**src/rtl/lsu_mem_master_pkg.sv**
```systemverilog
// Shared size codes, FSM states and lane-mask helper for the MEM-stage data-RAM master.
package lsu_mem_master_pkg;

    localparam logic [1:0] MEM_BYTE     = 2'd0;
    localparam logic [1:0] MEM_HALF     = 2'd1;
    localparam logic [1:0] MEM_WORD     = 2'd2;
    localparam logic [3:0] BYTE_SEL_ALL = 4'b1111;

    typedef enum logic [0:0] {
        LSU_IDLE   = 1'b0,
        LSU_SECOND = 1'b1
    } lsu_state_e;

    // Reserved size code 3 falls through to the full-word mask.
    function automatic logic [3:0] size_mask(input logic [1:0] size);
        logic [3:0] mask;
        case (size)
            MEM_BYTE: mask = 4'b0001;
            MEM_HALF: mask = 4'b0011;
            default:  mask = BYTE_SEL_ALL;
        endcase
        return mask;
    endfunction

endpackage

```
**src/rtl/lsu_mem_master_align.sv**
```systemverilog
// Load-path lane shifter: moves the addressed bytes to bit 0, then sign/zero-extends by size.
module mem_lane_align
    import lsu_mem_master_pkg::*;
(
    input  logic [31:0] raw_data,
    input  logic [1:0]  lane_off,
    input  logic [1:0]  size,
    input  logic        is_unsigned,
    output logic [31:0] shifted,
    output logic [31:0] ext_data
);

    // Right-justify and extend
    always_comb begin
        shifted = raw_data >> {lane_off, 3'b000};
        case (size)
            MEM_BYTE: ext_data = is_unsigned ? {24'h000000, shifted[7:0]}
                                             : {{24{shifted[7]}}, shifted[7:0]};
            MEM_HALF: ext_data = is_unsigned ? {16'h0000, shifted[15:0]}
                                             : {{16{shifted[15]}}, shifted[15:0]};
            default:  ext_data = shifted;
        endcase
    end

endmodule

```
**src/rtl/lsu_mem_master.sv**
```systemverilog
// MEM-stage data-RAM initiator: byte/half/word loads and stores on a 4-lane byte-select RAM,
// with word-straddling accesses either split into two bus cycles or rejected.
module lsu_mem_master
    import lsu_mem_master_pkg::*;
#(
    parameter int ADDR_W         = 32,
    parameter int MISALIGN_SPLIT = 1
) (
    input  logic              clk,
    input  logic              rst,
    input  logic              req_valid,
    input  logic              req_we,
    input  logic [1:0]        req_size,
    input  logic              req_unsigned,
    input  logic [ADDR_W-1:0] req_addr,
    input  logic [31:0]       req_wdata,
    output logic [31:0]       rdata,
    output logic              done,
    output logic              stall_req,
    output logic              err,
    output logic              ram_ce,
    output logic              ram_we,
    output logic [ADDR_W-1:0] ram_addr,
    output logic [3:0]        ram_sel,
    output logic [31:0]       ram_wdata,
    input  logic [31:0]       ram_rdata
);

    lsu_state_e        state_q, state_d;
    logic [31:0]       hold_q, hold_d;

    logic [1:0]        off_s;
    logic [7:0]        sel_wide_s;
    logic              straddle_s;
    logic [2:0]        inv_off_s;
    logic [ADDR_W-1:0] lo_addr_s;
    logic [ADDR_W-1:0] hi_addr_s;
    logic [31:0]       merged_s;
    logic [31:0]       align_raw_s;
    logic [1:0]        align_off_s;
    logic [31:0]       shifted_s;
    logic [31:0]       ext_s;

    // Lanes that spill past bit 3 of the shifted mask belong to the next word.
    assign off_s      = req_addr[1:0];
    assign sel_wide_s = {4'b0000, size_mask(req_size)} << off_s;
    assign straddle_s = |sel_wide_s[7:4];
    assign inv_off_s  = 3'd4 - {1'b0, off_s};
    assign lo_addr_s  = {req_addr[ADDR_W-1:2], 2'b00};
    assign hi_addr_s  = lo_addr_s + {{(ADDR_W-3){1'b0}}, 3'b100};
    assign merged_s   = hold_q | (ram_rdata << {inv_off_s, 3'b000});

    // The second half is already merged at lane 0, so it needs no further shift.
    assign align_raw_s = (state_q == LSU_SECOND) ? merged_s : ram_rdata;
    assign align_off_s = (state_q == LSU_SECOND) ? 2'b00 : off_s;

    mem_lane_align u_align (
        .raw_data    (align_raw_s),
        .lane_off    (align_off_s),
        .size        (req_size),
        .is_unsigned (req_unsigned),
        .shifted     (shifted_s),
        .ext_data    (ext_s)
    );

    // Next-state and bus-cycle decode
    always_comb begin
        state_d   = state_q;
        hold_d    = hold_q;
        ram_ce    = 1'b0;
        ram_we    = 1'b0;
        ram_addr  = {ADDR_W{1'b0}};
        ram_sel   = 4'b0000;
        ram_wdata = 32'h0000_0000;
        rdata     = 32'h0000_0000;
        done      = 1'b0;
        stall_req = 1'b0;
        err       = 1'b0;
        if (rst) begin
            state_d = LSU_IDLE;
            hold_d  = 32'h0000_0000;
        end else begin
            case (state_q)
                LSU_IDLE: begin
                    if (req_valid && !straddle_s) begin
                        ram_ce    = 1'b1;
                        ram_we    = req_we;
                        ram_addr  = lo_addr_s;
                        ram_sel   = sel_wide_s[3:0];
                        ram_wdata = req_wdata << {off_s, 3'b000};
                        done      = 1'b1;
                        rdata     = req_we ? 32'h0000_0000 : ext_s;
                    end else if (req_valid && (MISALIGN_SPLIT != 0)) begin
                        ram_ce    = 1'b1;
                        ram_we    = req_we;
                        ram_addr  = lo_addr_s;
                        ram_sel   = sel_wide_s[3:0];
                        ram_wdata = req_wdata << {off_s, 3'b000};
                        stall_req = 1'b1;
                        hold_d    = req_we ? hold_q : shifted_s;
                        state_d   = LSU_SECOND;
                    end else if (req_valid) begin
                        err  = 1'b1;
                        done = 1'b1;
                    end else begin
                        state_d = LSU_IDLE;
                    end
                end
                LSU_SECOND: begin
                    // A dropped request abandons the second half; the first half stays written.
                    if (req_valid) begin
                        ram_ce    = 1'b1;
                        ram_we    = req_we;
                        ram_addr  = hi_addr_s;
                        ram_sel   = sel_wide_s[7:4];
                        ram_wdata = req_wdata >> {inv_off_s, 3'b000};
                        done      = 1'b1;
                        rdata     = req_we ? 32'h0000_0000 : ext_s;
                    end else begin
                        done = 1'b0;
                    end
                    state_d = LSU_IDLE;
                end
                default: state_d = LSU_IDLE;
            endcase
        end
    end

    // State and load-hold registers
    always_ff @(posedge clk or posedge rst) begin
        if (rst) begin
            state_q <= LSU_IDLE;
            hold_q  <= 32'h0000_0000;
        end else begin
            state_q <= state_d;
            hold_q  <= hold_d;
        end
    end

endmodule

```
**config.mk**
```make
export PLATFORM = asap7
export DESIGN_NAME = lsu_mem_master
export DESIGN_NICKNAME = d
export VERILOG_FILES = /design/src/rtl/lsu_mem_master_pkg.sv /design/src/rtl/lsu_mem_master_align.sv /design/src/rtl/lsu_mem_master.sv
export SDC_FILE = /design/constraint.sdc
export NUM_CORES = 1
export LEC_CHECK = 0
export BUFFER_PORTS_ARGS = -buffer_cell BUFx3_ASAP7_75t_R
export CAP_MARGIN = 20
export CORE_UTILIZATION = 30
export CORNER = WC
export CTS_BUF_LIST = BUFx2_ASAP7_75t_R BUFx4_ASAP7_75t_R BUFx8_ASAP7_75t_R
export DETAILED_ROUTE_END_ITERATION = 7
export PLACE_DENSITY_LB_ADDON = 0.05
export SYNTH_ARGS = -nofsm -noshare
export SYNTH_HDL_FRONTEND = slang
export SYNTH_SLANG_ARGS = --single-unit
```
**constraint.sdc**
```tcl
# times in ps, capacitances in fF
create_clock -name clk -period 630 [get_ports clk]
set_clock_uncertainty 5 [all_clocks]
set_input_delay 157.5 -clock clk [delete_from_list [all_inputs] [get_ports clk]]
set_output_delay 157.5 -clock clk [all_outputs]
set_load 1 [all_outputs]
```
Word level (Yosys, flattened, before mapping). Cells that the tools add are included. Widths: inputs -> output; s select.

Bits in latches: 0. Memory bits (read-only): 0. Register bits after elaboration: 33. Logic and storage cells: 68. Input bits: 103. Memory bits (writable): 0. Output and inout bits: 105. Memories: 0.

Muxes and demuxes: 47. Bitwise logic cells: 2. $add $sub $neg: 2. Shift-type cells: 5. $mul: 0. Eq/ne operators: 4. Div/mod/pow operators: 0. $lt $le $gt $ge: 0. Reduce and logical (&&, ||, !) cells: 6.

Operators with widths (number): $mux 32 (20); $pmux 32 s2 (4); $add 32x3->32 const B (1); $or 32x32->32 (1); $shl 32x5->32 (1); $shl 32x6->32 (1); $shr 32x5->32 (1); $shr 32x6->32 (1); $mux 4 (4); $pmux 4 s2 (2); $mux 1 (12); $pmux 1 s2 (4); $shl 4x2->8 (1); $ne 2x2->1 const B (3); $reduce_and 4->1 (1); $reduce_or 4->1 (1); $sub 3x2->3 const A (1); $eq 2x1->1 const B (1); $logic_not 2->1 (1); $mux 2 (1); $reduce_bool 2->1 (1); $logic_and 1x1->1 (1); $logic_not 1->1 (1); $not 1->1 (1).

Logic depth before layout (Yosys ltp). Gate-level depths: netlist of the first run.

Depth after elaboration: 11. Depth in mapped cells: 8. Gate-level depth less buffers: 5.

Cells and area by module. A second synthesis of the first run with hierarchy kept.

Cell total of the unflattened synthesis: 858. Area total of the unflattened synthesis: 90.090 um2.

Modules (own cells, without submodules): lsu_mem_master (seq. area each 12.510 um2, area each 73.425 um2, cells each 679, times used 1); mem_lane_align (seq. area each 0.000 um2, area each 16.665 um2, cells each 179, times used 1).

Least setup slack after synthesis of the first run. No wires, ideal clock.

Kind: input to output. Start point: in req_size[1]. End point: out rdata[23]. Required time: 467.5 ps. Path buffers: 2. Arrival time: 454.3 ps. Slack: 13.2 ps. Cell stages on the path: 7. Cells stage by stage: BUFx4f -> AO21x2 -> AO22x2 -> BUFx6f -> AOI211x1 -> OA211x2 -> OR3x1.

Word-level cells in the longest chain between the ends: 9. Elaborated cells on any way between the ends: 13. Classes of those cells: 1 x eq/ne; 1 x shift; 7 x mux; 4 x reduce/logical.

RTL lines: start: declaration (RTL line lsu_mem_master.sv:13) `input logic [1:0] req_size,`; $eq 2x1->1 or $logic_not 2->1 (tied branches) (RTL line lsu_mem_master_pkg.sv:17, lsu_mem_master_align.sv:16); $pmux 4 s2 (RTL line lsu_mem_master_pkg.sv:17) `case (size)`; $shl 4x2->8 (RTL line lsu_mem_master.sv:46) `assign sel_wide_s = {4'b0000, size_mask(req_size)} << off_s;`; $reduce_or 4->1 (RTL line lsu_mem_master.sv:47) `assign straddle_s = |sel_wide_s[7:4];`; $logic_not 1->1 (RTL line lsu_mem_master.sv:85) `if (req_valid && !straddle_s) begin`; $logic_and 1x1->1 (RTL line lsu_mem_master.sv:85); $mux 32 (RTL line lsu_mem_master.sv:85); $pmux 32 s2 (*) (RTL line lsu_mem_master.sv:83) `case (state_q)`; $mux 32 (*) (RTL line lsu_mem_master.sv:79) `if (rst) begin`; end: declaration (RTL line lsu_mem_master.sv:17) `output logic [31:0] rdata,`.

Mark *: on every way between the ends. The rest lies on a longest branch, timed or not.

Worst setup path in the final report of the first run.
Start point: reg state_q. End point: out rdata[25].

Word-level cells in the longest chain between the ends: 8. Elaborated cells on any way between the ends: 12. Classes of those cells: 1 x shift; 10 x mux; 1 x bitwise.

RTL lines: start: declaration (RTL line lsu_mem_master.sv:29) `lsu_state_e state_q, state_d;`; start signal: assignment (RTL line lsu_mem_master.sv:135) `state_q <= state_d;`; $mux 32 or $mux 2 (tied branches) (RTL line lsu_mem_master.sv:54, lsu_mem_master.sv:55); $shr 32x5->32 (RTL line lsu_mem_master_align.sv:15) `shifted = raw_data >> {lane_off, 3'b000};`; $mux 32, on equally long branches (RTL line lsu_mem_master_align.sv:19, lsu_mem_master_align.sv:17); $pmux 32 s2 (RTL line lsu_mem_master_align.sv:16) `case (size)`; $mux 32 (RTL line lsu_mem_master.sv:92, lsu_mem_master.sv:118); $mux 32, on equally long branches (RTL line lsu_mem_master.sv:111, lsu_mem_master.sv:85); $pmux 32 s2 (*) (RTL line lsu_mem_master.sv:83); $mux 32 (*) (RTL line lsu_mem_master.sv:79).

Marks and branches as above.

==> run metrics, run 1 <==
status=finished with violations; failing checks=setup timing; crit-path cells=BUFx3 -> INVx4 -> BUFx6f -> AOI21x1 -> OA211x2 -> BUFx6f -> AO21x1 -> OA211x2 -> BUFx3; largest area contributor in the netlist=DFFASRHQNx1; largest net degree at the start of global routing=36; total clock sinks=33; vias in the first global route=8068; Nets=~1100; wire per inst=2.610 microns; CP max stage delay=99 ps; Synth Cell Area=81.56 sq um; DR pass1 iterations=4; power density cells=1595 nW/um^2; Synth top area share=0.1534; CTS tree=built; # setup viols final=60; crit path kind=reg2out; clock root buffer=BUFx4; placed cell area=106.3 sq um; final antenna diode count=0; die width=18.49 microns; multi-input logic area=63.57 sq um; Critical Path Sink Type=primary output; Yosys reg bits=33; Hold WC Path Type=reg2reg; final WL=3038 microns; row cnt=60; Slew @ Worst Pin=239.1 ps; min Tclk post-route=677.8 ps; drt drc=0; insertion delay to the later sink of the worst-skew pair=roughly 82 ps; FF+latch area=12.51 sq um; critical path required time=468 ps; first-pass GRT wire length=4451 microns; core region area=265.9 sq um; Reg clk slew, reported paths=~37 ps; Die Area=341.8 sq um; count leader, synth=AO21x1; synth top area cells=DFFASRHQNx1, AO21x1, AND2x2, BUFx2, AND3x1; Slew Limit Fails=0; H-Tree Depth=2; gr usage total=0.1018; Fmax=between 1000 and 1500 MHz; syn_area_per_cell=0.1099 sq um; Initial Utilization=0.3067; worst rel slew slack=0.2528; CP max-delay cell=DFFASRHQNx1; final worst slack=-47.85 ps; synth warn=1; Overflow after GRT=0; RSZ-0062 raised after global routing=true; post-synthesis cell count=742; CTS buffer count=5; Vias/cell=around 7.6; share of cells above drive strength 1=0.5881; pre-CTS WS=-25.56 ps; Ports=208; count of different cell masters after synthesis=40; vias=roughly 8800; post-DP HPWL=2242 microns; sequential area share after synthesis=0.1534; worst-path fanout max=8; share of synthesized registers carrying an async set or reset=1.000; Final Cell Area=about 120 sq um; gpl congestion=0.5932; worst ir drop on vdd=0.7425 mV; Layout area overhead=41.29%; final hold vios=0; ys flop type=DFFASRHQNx1; Setup crit start kind=register; Pleak=1.676 uW; post-route clock period utilization=1.076; max_cap viols=0; 1st-iter DRT viols=229; fillers=1497; Clock Path Buffers=2; Arrival @ worst endpoint=just over 500 ps; die height=18.49 microns; Port Buf Inserts=204; post-route antenna net violation count=0; most frequent cells after synthesis=AO21x1, AND2x2, BUFx2, AND3x1, NAND2x1
registers in the layout, summed over array words and instances (netlist names):
| signal | count |
|---|---|
| hold_q | 32 |
| state_q | 1 |
worst paths after layout:
path	cells after the start	slack (ps)	endpoint	from
worst max-delay path	9	-48	rdata[25]	state_q
worst min-delay path	1	79	hold_q[16]	hold_q[16]
worst max register to register	8	130	hold_q[18]	state_q
worst min register to register	1	79	hold_q[16]	hold_q[16]
max in group asynchronous	5	312	hold_q[19]	rst
min in group asynchronous	4	192	state_q	rst
layout make-up:
class | count | share of cell area
Multi-Input combinational cell | 601 | 0.5516
Timing Repair Buffer | 345 | 0.2796
Timing Repair inverter | 1 | 0.0005061
Sequential cell | 33 | 0.1086
Tie cell | 36 | 0.01366
Tap cell | 120 | 0.03036
Inverter | 20 | 0.008983
Clock buffer | 5 | 0.004428
Clock inverter | 3 | 0.002277
cell usage in the layout, fill, tap and decap left out, types with 21 or more instances in the layout:
master       netlist  routed
BUFx6f             4      26
XOR2x2            21      21
AO21x1           112     110
NAND2x1           44      37
OR2x2             26      26
AO32x1            36      36
OA211x2           26      26
OR3x1             27      27
AND2x2           106     102
AND4x1            25      24
BUFx3              8     219
AND3x1            52      49
BUFx2             76      84
DFFASRHQNx1       33      33
OA21x2            24      24
TIEHIx1            1      33
metal layers:
layer | vias to the layer above | track usage | wire, microns
M4 | 113 | 0.02395 | 285
M5 | 0 | 0.01932 | 94
M6 | 0 | 0 | 0
M3 | 643 | 0.2158 | 1491
M7 | - | 0 | 0
M2 | 4781 | 0.2324 | 1166
M1 | 3257 | - | -
logic make-up after synthesis:
| family | count (synthesis) | share of synthesized area |
|---|---|---|
| buffers and inverters | 110 | 0.09760 |
| and+or+nand+nor | 311 | 0.3436 |
| other | 2 | 0.001073 |
| DFF | 33 | 0.1534 |
| AOI/OAI and AO/OA | 258 | 0.3493 |
| xor gates and xnor gates | 28 | 0.05506 |
power breakdown:
group	internal, uW	total (uW)	leakage (uW)	switching [uW]
Clock	13.2	33.9	0.0125	20.7
Combinational	63.7	119	1.60	54.1
Sequential	29.4	30.4	0.0606	1.00
critical path, delay by kind of cell (launching register included):
kind / cells / cell delay (ps)
buf+inv: 5 / 162
flops: 1 / 99
compound gates: 4 / 169
what timing repair did:
action | CTS | global route
setup endpoints to repair | 90 | 93
cloned | 8 | 2
resized for setup | 63 | 25
hold buffers | 0 | 0
setup buffers | 26 | 13
pin swaps | 45 | 38
stage by stage:
step	TNS, ps	total power (uW)	utilization	instances	hold WS (ps)
detailed placement	-829.0	140.2	0.3998	1110	78.94
global route	-2827	190.5	0.4333	1164	81.55
floorplan	0	100.9	-	776	75.81
finish	-1624	183.8	0.4333	1164	79.37
CTS	-1517	181.6	0.4257	1152	78.95
global placement	-681.0	139.8	0.3998	1110	78.56
(Power assumes the default switching activity.)
==> run 2, diff against run 1 <==
- SYNTH_HIERARCHICAL: unset -> 1
- SYNTH_MINIMUM_KEEP_SIZE: unset -> 0
==> run 2 against run 1 <==
Compared with the run above:
- critical path depth increased by 3
- global-route usage shrank 0.27 points
- total power grew 13%
- critical path type is now in2out
- worst hold slack better by 21 ps
- the run still ends with setup timing unresolved
- wire length is 3.2% higher
- setup slack worse by 71 ps
- core utilization down 1.3 points
- register-to-register slack got worse by 21 ps
- largest cell class unchanged
- sequential power rose by 7.9%
==> run metrics, run 2 <==
total clock sinks=33 (unchanged); # setup viols final=82 (+37%); crit-path cells=BUFx12f -> AND2x4 -> AO21x1 -> AO221x1 -> OR2x2 -> OA21x2 -> NAND2x1 -> OA211x2 -> OA31x2 -> AOI21x1 -> AND2x2 -> BUFx3; synth top area cells=DFFASRHQNx1, AND2x2, AO21x1, BUFx2, OA211x2; Layout area overhead=37.17%; count of different cell masters after synthesis=42 (+5.0%); fillers=1741 (+16%); largest area contributor in the netlist=DFFASRHQNx1; FF+latch area=12.51 sq um (unchanged); CP max stage delay=75 ps (-23 ps); hold path depth=2 (+1); worst ir drop on vdd=0.5357 mV (-28%); ys flop type=DFFASRHQNx1; biggest regs=hold_q x32, state_q x1; post-synthesis cell count=858 (+16%); vias in the first global route=8264 (+2.4%); final WL=3135 microns (+3.2%); Vias/cell=7.048 (-6.7%); share of synthesized registers carrying an async set or reset=1.000 (unchanged); failing checks=setup timing; Synth top area share=0.1389 (-0.01452); Critical Path Sink Type=primary output; most frequent cells in the layout=BUFx3, AND2x2, BUFx2; gr usage total=0.09907 (-0.002683); critical path required time=468 ps (about the same); commonest non-fill, non-tap cell in the layout=BUFx3; power density cells=1681 nW/um^2 (+5.4%); H-Tree Depth=2 (unchanged); Nets=1264 (+10%); Hold Buf Count CTS=0 (unchanged); pre-CTS WS=-146.5 ps (-120.9 ps); Int Power=123.9 uW (+16%); hold_sp=hold_q[6]; Reg with most FFs=hold_q; Seq pwr share=0.158 (-0.008); CP max-delay cell=OA31x2; post-route clock period utilization=1.188 (+0.1124); min Tclk post-route=748.7 ps (+70.83 ps); final antenna diode count=0 (unchanged); die height=19.33 microns (+4.5%); switching pwr=82.13 uW (+8.4%); largest net degree at the start of global routing=50 (+39%); Ports=208 (unchanged); sequential area share after synthesis=0.1389 (-0.01452); multi-input logic area=67.72 sq um (+6.5%); most frequent cells after synthesis=AND2x2, BUFx2, AO21x1, INVx1; crit path kind=in2out; vias=9078 (+3.2%); worst-path fanout max=8 (unchanged); Clock Path Buffers=2 (unchanged); row cnt=63 (+5.0%); reg2reg path depth=11 (+3); Comb power frac=0.689 (+0.039); Clock Power Share=0.152 (-0.033); post-DP HPWL=2449 microns (+9.3%); final worst slack=-118.7 ps (-70.83 ps); cell family with most CP delay=compound AO/OA/AOI/OAI gates; Fmax=1336 MHz (-9.5%); gpl congestion=0.5988 (+0.94%); Die Area=373.6 sq um (+9.3%); Overflow after GRT=0 (unchanged); clock root buffer=BUFx4; core region area=293.9 sq um (+11%); RSZ-0062 raised after global routing=true; Yosys reg bits=33 (unchanged); Pleak=1.795 uW (+7.1%); Core Util, Final=0.4204 (-0.01290); insertion delay to the later sink of the worst-skew pair=83 ps (about the same); DR pass1 iterations=4 (unchanged); synth warn=33 (+32); Sw Share=0.3953 (-0.01700); Critical Path Start=req_addr[0]; drt drc=0 (unchanged); CP Depth=12 (+3); wire per inst=2.434 microns (-6.7%); Setup crit start kind=input port; status=finished with violations; count leader, synth=AND2x2; max_cap viols=0 (unchanged); worst rel slew slack=0.4119 (+0.1591); die width=19.33 microns (+4.5%); max FFs per register=32 (unchanged); final hold vios=0 (unchanged); share of cells above drive strength 1=0.6067 (+0.01859); Initial Utilization=0.3065 (about the same); Slew Limit Fails=0 (unchanged); Arrival @ worst endpoint=586 ps (+71 ps); 1st-iter DRT viols=148 (-35%); post-route antenna net violation count=0 (unchanged); CTS buffer count=5 (unchanged); WP buf/inv=2 (-3); first-pass GRT wire length=4605 microns (+3.5%); Port Buf Inserts=204 (unchanged); syn_area_per_cell=0.1050 sq um (-4.5%); reg2reg start=state_q; Synth Cell Area=90.09 sq um (+10%); Hold WC Path Type=reg2reg; CTS tree=built; Reg clk slew, reported paths=31 ps (-6 ps); Slew @ Worst Pin=188.2 ps (-50.93 ps)
## run 2: cell count changes after synthesis, sizes merged, moves of 15 or more
cell,change
OA211,+23
NOR2,+25
OA21,+20
AO21,-15
OR2,-15
AO32,-18
INV,+41
BUF,+29
AND2,+37
AOI21,+21
## run 2: repair_timing
action | CTS | global route
gates resized for setup | 57 | 23
gates cloned | 5 | 0
pin swaps | 31 | 18
setup buffers | 12 | 10
endpoints found under the setup margin | 96 | 81
## run 2: worst min-delay path: cells and delay by family (launching register included)
| family | cells | cell delay, ps |
|---|---|---|
| flip-flops | 1 | 80 |
| AO/OA/AOI/OAI | 1 | 35 |
| buffers and inverters | 1 | 15 |
## run 2: cell type report
type	count	share of cell area
tie cells	36	0.01274
repair buffers	377	0.2778
well taps	126	0.02973
clock buffers	8	0.005899
flip-flops and latches	33	0.1012
multi-input cells	647	0.5480
inverters	61	0.02454
## run 2: power by group through the flow
stage / registers [uW] / clock network, uW / logic, uW
final: 32.8 / 31.7 / 143
after global routing: 32.9 / 34.1 / 150
after CTS: 32.8 / 32.6 / 142
after detailed placement: 33.6 / 0 / 136
after global placement: 33.6 / 0 / 137
after floorplan: 33.5 / 0 / 94.0
## run 2: metrics by stage
| step | area (sq um) | total power (uW) | TNS [ps] | std cells | hold WS (ps) |
|---|---|---|---|---|---|
| finish | 123.6 | 207.8 | -5322 | 1288 | 100.2 |
| global placement | 117.0 | 170.1 | -7121 | 1254 | 99.99 |
| detailed placement | 117.0 | 169.6 | -7166 | 1254 | 100.3 |
| global route | 123.6 | 216.8 | -6460 | 1288 | 103.6 |
| floorplan | 94.06 | 127.5 | -1672 | 892 | 122.7 |
| CTS | 122.3 | 207.1 | -4984 | 1279 | 100.3 |
## run 2: layer usage
metal	up-vias	GRT usage	wire, microns
M3	485	0.1935	1433
M7	-	0	0
M6	0	0	0
M1	3509	-	-
M5	0	0.02483	149
M2	4930	0.2395	1318
M4	154	0.02407	234
## run 2: path summary, 6_finish.rpt
kind	endpoint	slack, ps
min in group asynchronous	state_q	209
max in group asynchronous	hold_q[18]	351
max reg2reg	hold_q[14]	109
min reg2reg	hold_q[6]	100
max	rdata[11]	-119
min	hold_q[6]	100
## run 2: cells by family (layout without fill, tap and decap cells)
| group | count (synthesis) | in the layout | synth area share |
|---|---|---|---|
| xor+xnor | 24 | 24 | 0.04451 |
| compound gates | 274 | 275 | 0.3272 |
| flops | 33 | 33 | 0.1389 |
| buf+inv | 180 | 446 | 0.1346 |
| other cells | 2 | 36 | 0.0009710 |
| simple gates | 345 | 348 | 0.3538 |
==> run 3, diff against run 2 <==
- clock period: 630 -> 695 ps (I/O delays scaled with it)
==> run 3 against run 2 <==
Compared with the run above:
- the run still ends with setup timing unresolved
- setup slack better by 30 ps
- register-to-register slack better by 43 ps
- first-iteration DRC count up 36%
- wire length up 0.45%
- clock power up 8.8%
- total power down 8.4%
- sequential cell count unchanged
- critical endpoint is now rdata[15]
- largest power group unchanged
==> run metrics, run 3 (synthesis results as in run 2) <==
Ports=208 (unchanged); share of cells above drive strength 1=0.5934 (-0.01327); final worst slack=-88.18 ps (+30.50 ps); vias in the first global route=8248 (-0.19%); wire length on M2=1302 microns (-1.2%); critical path required time=516 ps (+49 ps); min Tclk post-route=783.2 ps; clock root buffer=BUFx4; row cnt=63 (unchanged); Overflow after GRT=0 (unchanged); failing checks=setup timing; H-Tree Depth=2 (unchanged); post-route clock period utilization=1.127; hold_sp=hold_q[6]; Slew Limit Fails=0 (unchanged); worst rel slew slack=0.4162 (+0.004268); Hold WC Path Type=reg2reg; reg2reg end=hold_q[7]; gr usage total=0.09940 (+0.0003219); R2R setup slack=152 ps (+43 ps); insertion delay to the later sink of the worst-skew pair=84 ps (about the same); reg2reg start=state_q; core region area=293.9 sq um (unchanged); Slew @ Worst Pin=186.8 ps (-1.366 ps); die height=19.33 microns (unchanged); largest net degree at the start of global routing=66 (+32%); reg2reg path depth=13 (+2); Reg with most FFs=hold_q; Core Util, Final=0.4094 (-0.01101); WHS=99.38 ps (-0.8421 ps); vias=8943 (-1.5%); gpl congestion=0.5604 (-6.4%); Die Area=373.6 sq um (unchanged); worst-path fanout max=8 (unchanged); Critical Path Sink Type=primary output; Vias/cell=7.126 (+1.1%); post-route antenna net violation count=0 (unchanged); final antenna diode count=0 (unchanged); Pleak=1.713 uW (-4.6%); 1st-iter DRT viols=201 (+36%); max_cap viols=0 (unchanged); Arrival @ worst endpoint=604 ps (+18 ps); M4 wire length=250 microns (+6.8%); power density cells=1582 nW/um^2 (-5.9%); biggest regs=hold_q x32, state_q x1; final hold vios=0 (unchanged); Reg clk slew, reported paths=31 ps (about the same); commonest non-fill, non-tap cell in the layout=BUFx3; crit path kind=in2out; WHS Endpoint=hold_q[6]; Setup crit start kind=input port; Clock Path Buffers=2 (unchanged); post-DP HPWL=2417 microns (-1.3%); most frequent cells in the layout=BUFx3, AND2x2, AO21x1; die width=19.33 microns (unchanged); first-pass GRT wire length=4590 microns (-0.33%); max FFs per register=32 (unchanged); DR pass1 iterations=4 (unchanged); status=finished with violations; final WL=3149 microns (+0.45%); Finished Layout Cells=1255 (-2.6%); total clock sinks=33 (unchanged); drt drc=0 (unchanged); Nets=1231 (-2.6%); Initial Utilization=0.3065 (unchanged); DR WL M3=1417 microns (-1.1%); fillers=1706 (-2.0%); RSZ-0062 raised after global routing=true; Layout area overhead=33.58%; worst ir drop on vdd=0.4924 mV (-8.1%); hold path depth=2 (unchanged); placed cells=1227 (-2.2%); Fmax=1277 MHz; wire per inst=2.509 microns (+3.1%); CTS tree=built; # setup viols final=37 (-55%); CTS buffer count=5 (unchanged); Port Buf Inserts=204 (unchanged)
==> run 3: metal layers <==
layer,GRT usage,part of all wire,vias up
M7,0,0,-
M6,0,0,0
M5,0.02805,0.057,2
M4,0.02853,0.079,154
M3,0.1894,0.45,511
M2,0.2393,0.41,4837
M1,-,-,3439
==> run 3: worst max-delay path by stage <==
stage | end | cells after the start | start | slack (ps)
after floorplan | rdata[26] | 12 | req_addr[1] | -52
after global placement | rdata[26] | 12 | req_addr[0] | -117
after detailed placement | rdata[17] | 12 | req_addr[0] | -121
after CTS | rdata[13] | 12 | req_addr[0] | -84
after global routing | rdata[15] | 12 | req_addr[0] | -98
final | rdata[15] | 12 | req_addr[0] | -88
==> run 3: final cells by class <==
type,instances,area [sq um],area share
clock buffers,7,0.8602,0.007148
clock inverters,1,0.05832,0.0004846
inverters,61,2.945,0.02447
multi-input cells,645,67.29,0.5591
flip-flops and latches,33,12.51,0.1039
well taps,126,3.674,0.03053
tie cells,36,1.575,0.01308
repair buffers,346,31.43,0.2612
==> run 3: critical path, stage by stage <==
cell	delay [ps]
BUFx12f	23
BUFx2	39
BUFx2	36
AND3x1	23
OR3x1	43
OA21x2	27
INVx1	19
OA211x2	47
OA31x2	75
NOR2x2	30
AND2x2	36
BUFx3	27
==> run 3: repair_timing <==
item | 4_1_cts | 5_1_grt
setup buffers | 13 | 5
gates resized for setup | 61 | 10
setup endpoints to repair | 86 | 84
hold buffers | 0 | 0
pin swaps | 49 | 5
gates cloned | 5 | 0
endpoints found under the hold margin | 0 | 0
==> run 3: power by group <==
part           internal, uW  total, uW  switching (uW)
Clock                  18.0       34.5            16.5
Combinational          67.2        126            57.3
Sequential             28.6       29.7            1.00
==> run 3: per-stage QoR <==
| stage | area [sq um] | power (uW) | setup WS, ps | setup TNS (ps) |
|---|---|---|---|---|
| floorplan | 93.52 | 114.8 | -51.95 | -773.5 |
| global placement | 114.6 | 151.7 | -117.2 | -4496 |
| detailed placement | 114.6 | 151.1 | -120.6 | -4482 |
| CTS | 120.2 | 190.9 | -84.26 | -3180 |
| global route | 120.3 | 198.1 | -98.14 | -2952 |
| finish | 120.3 | 190.4 | -88.18 | -2499 |
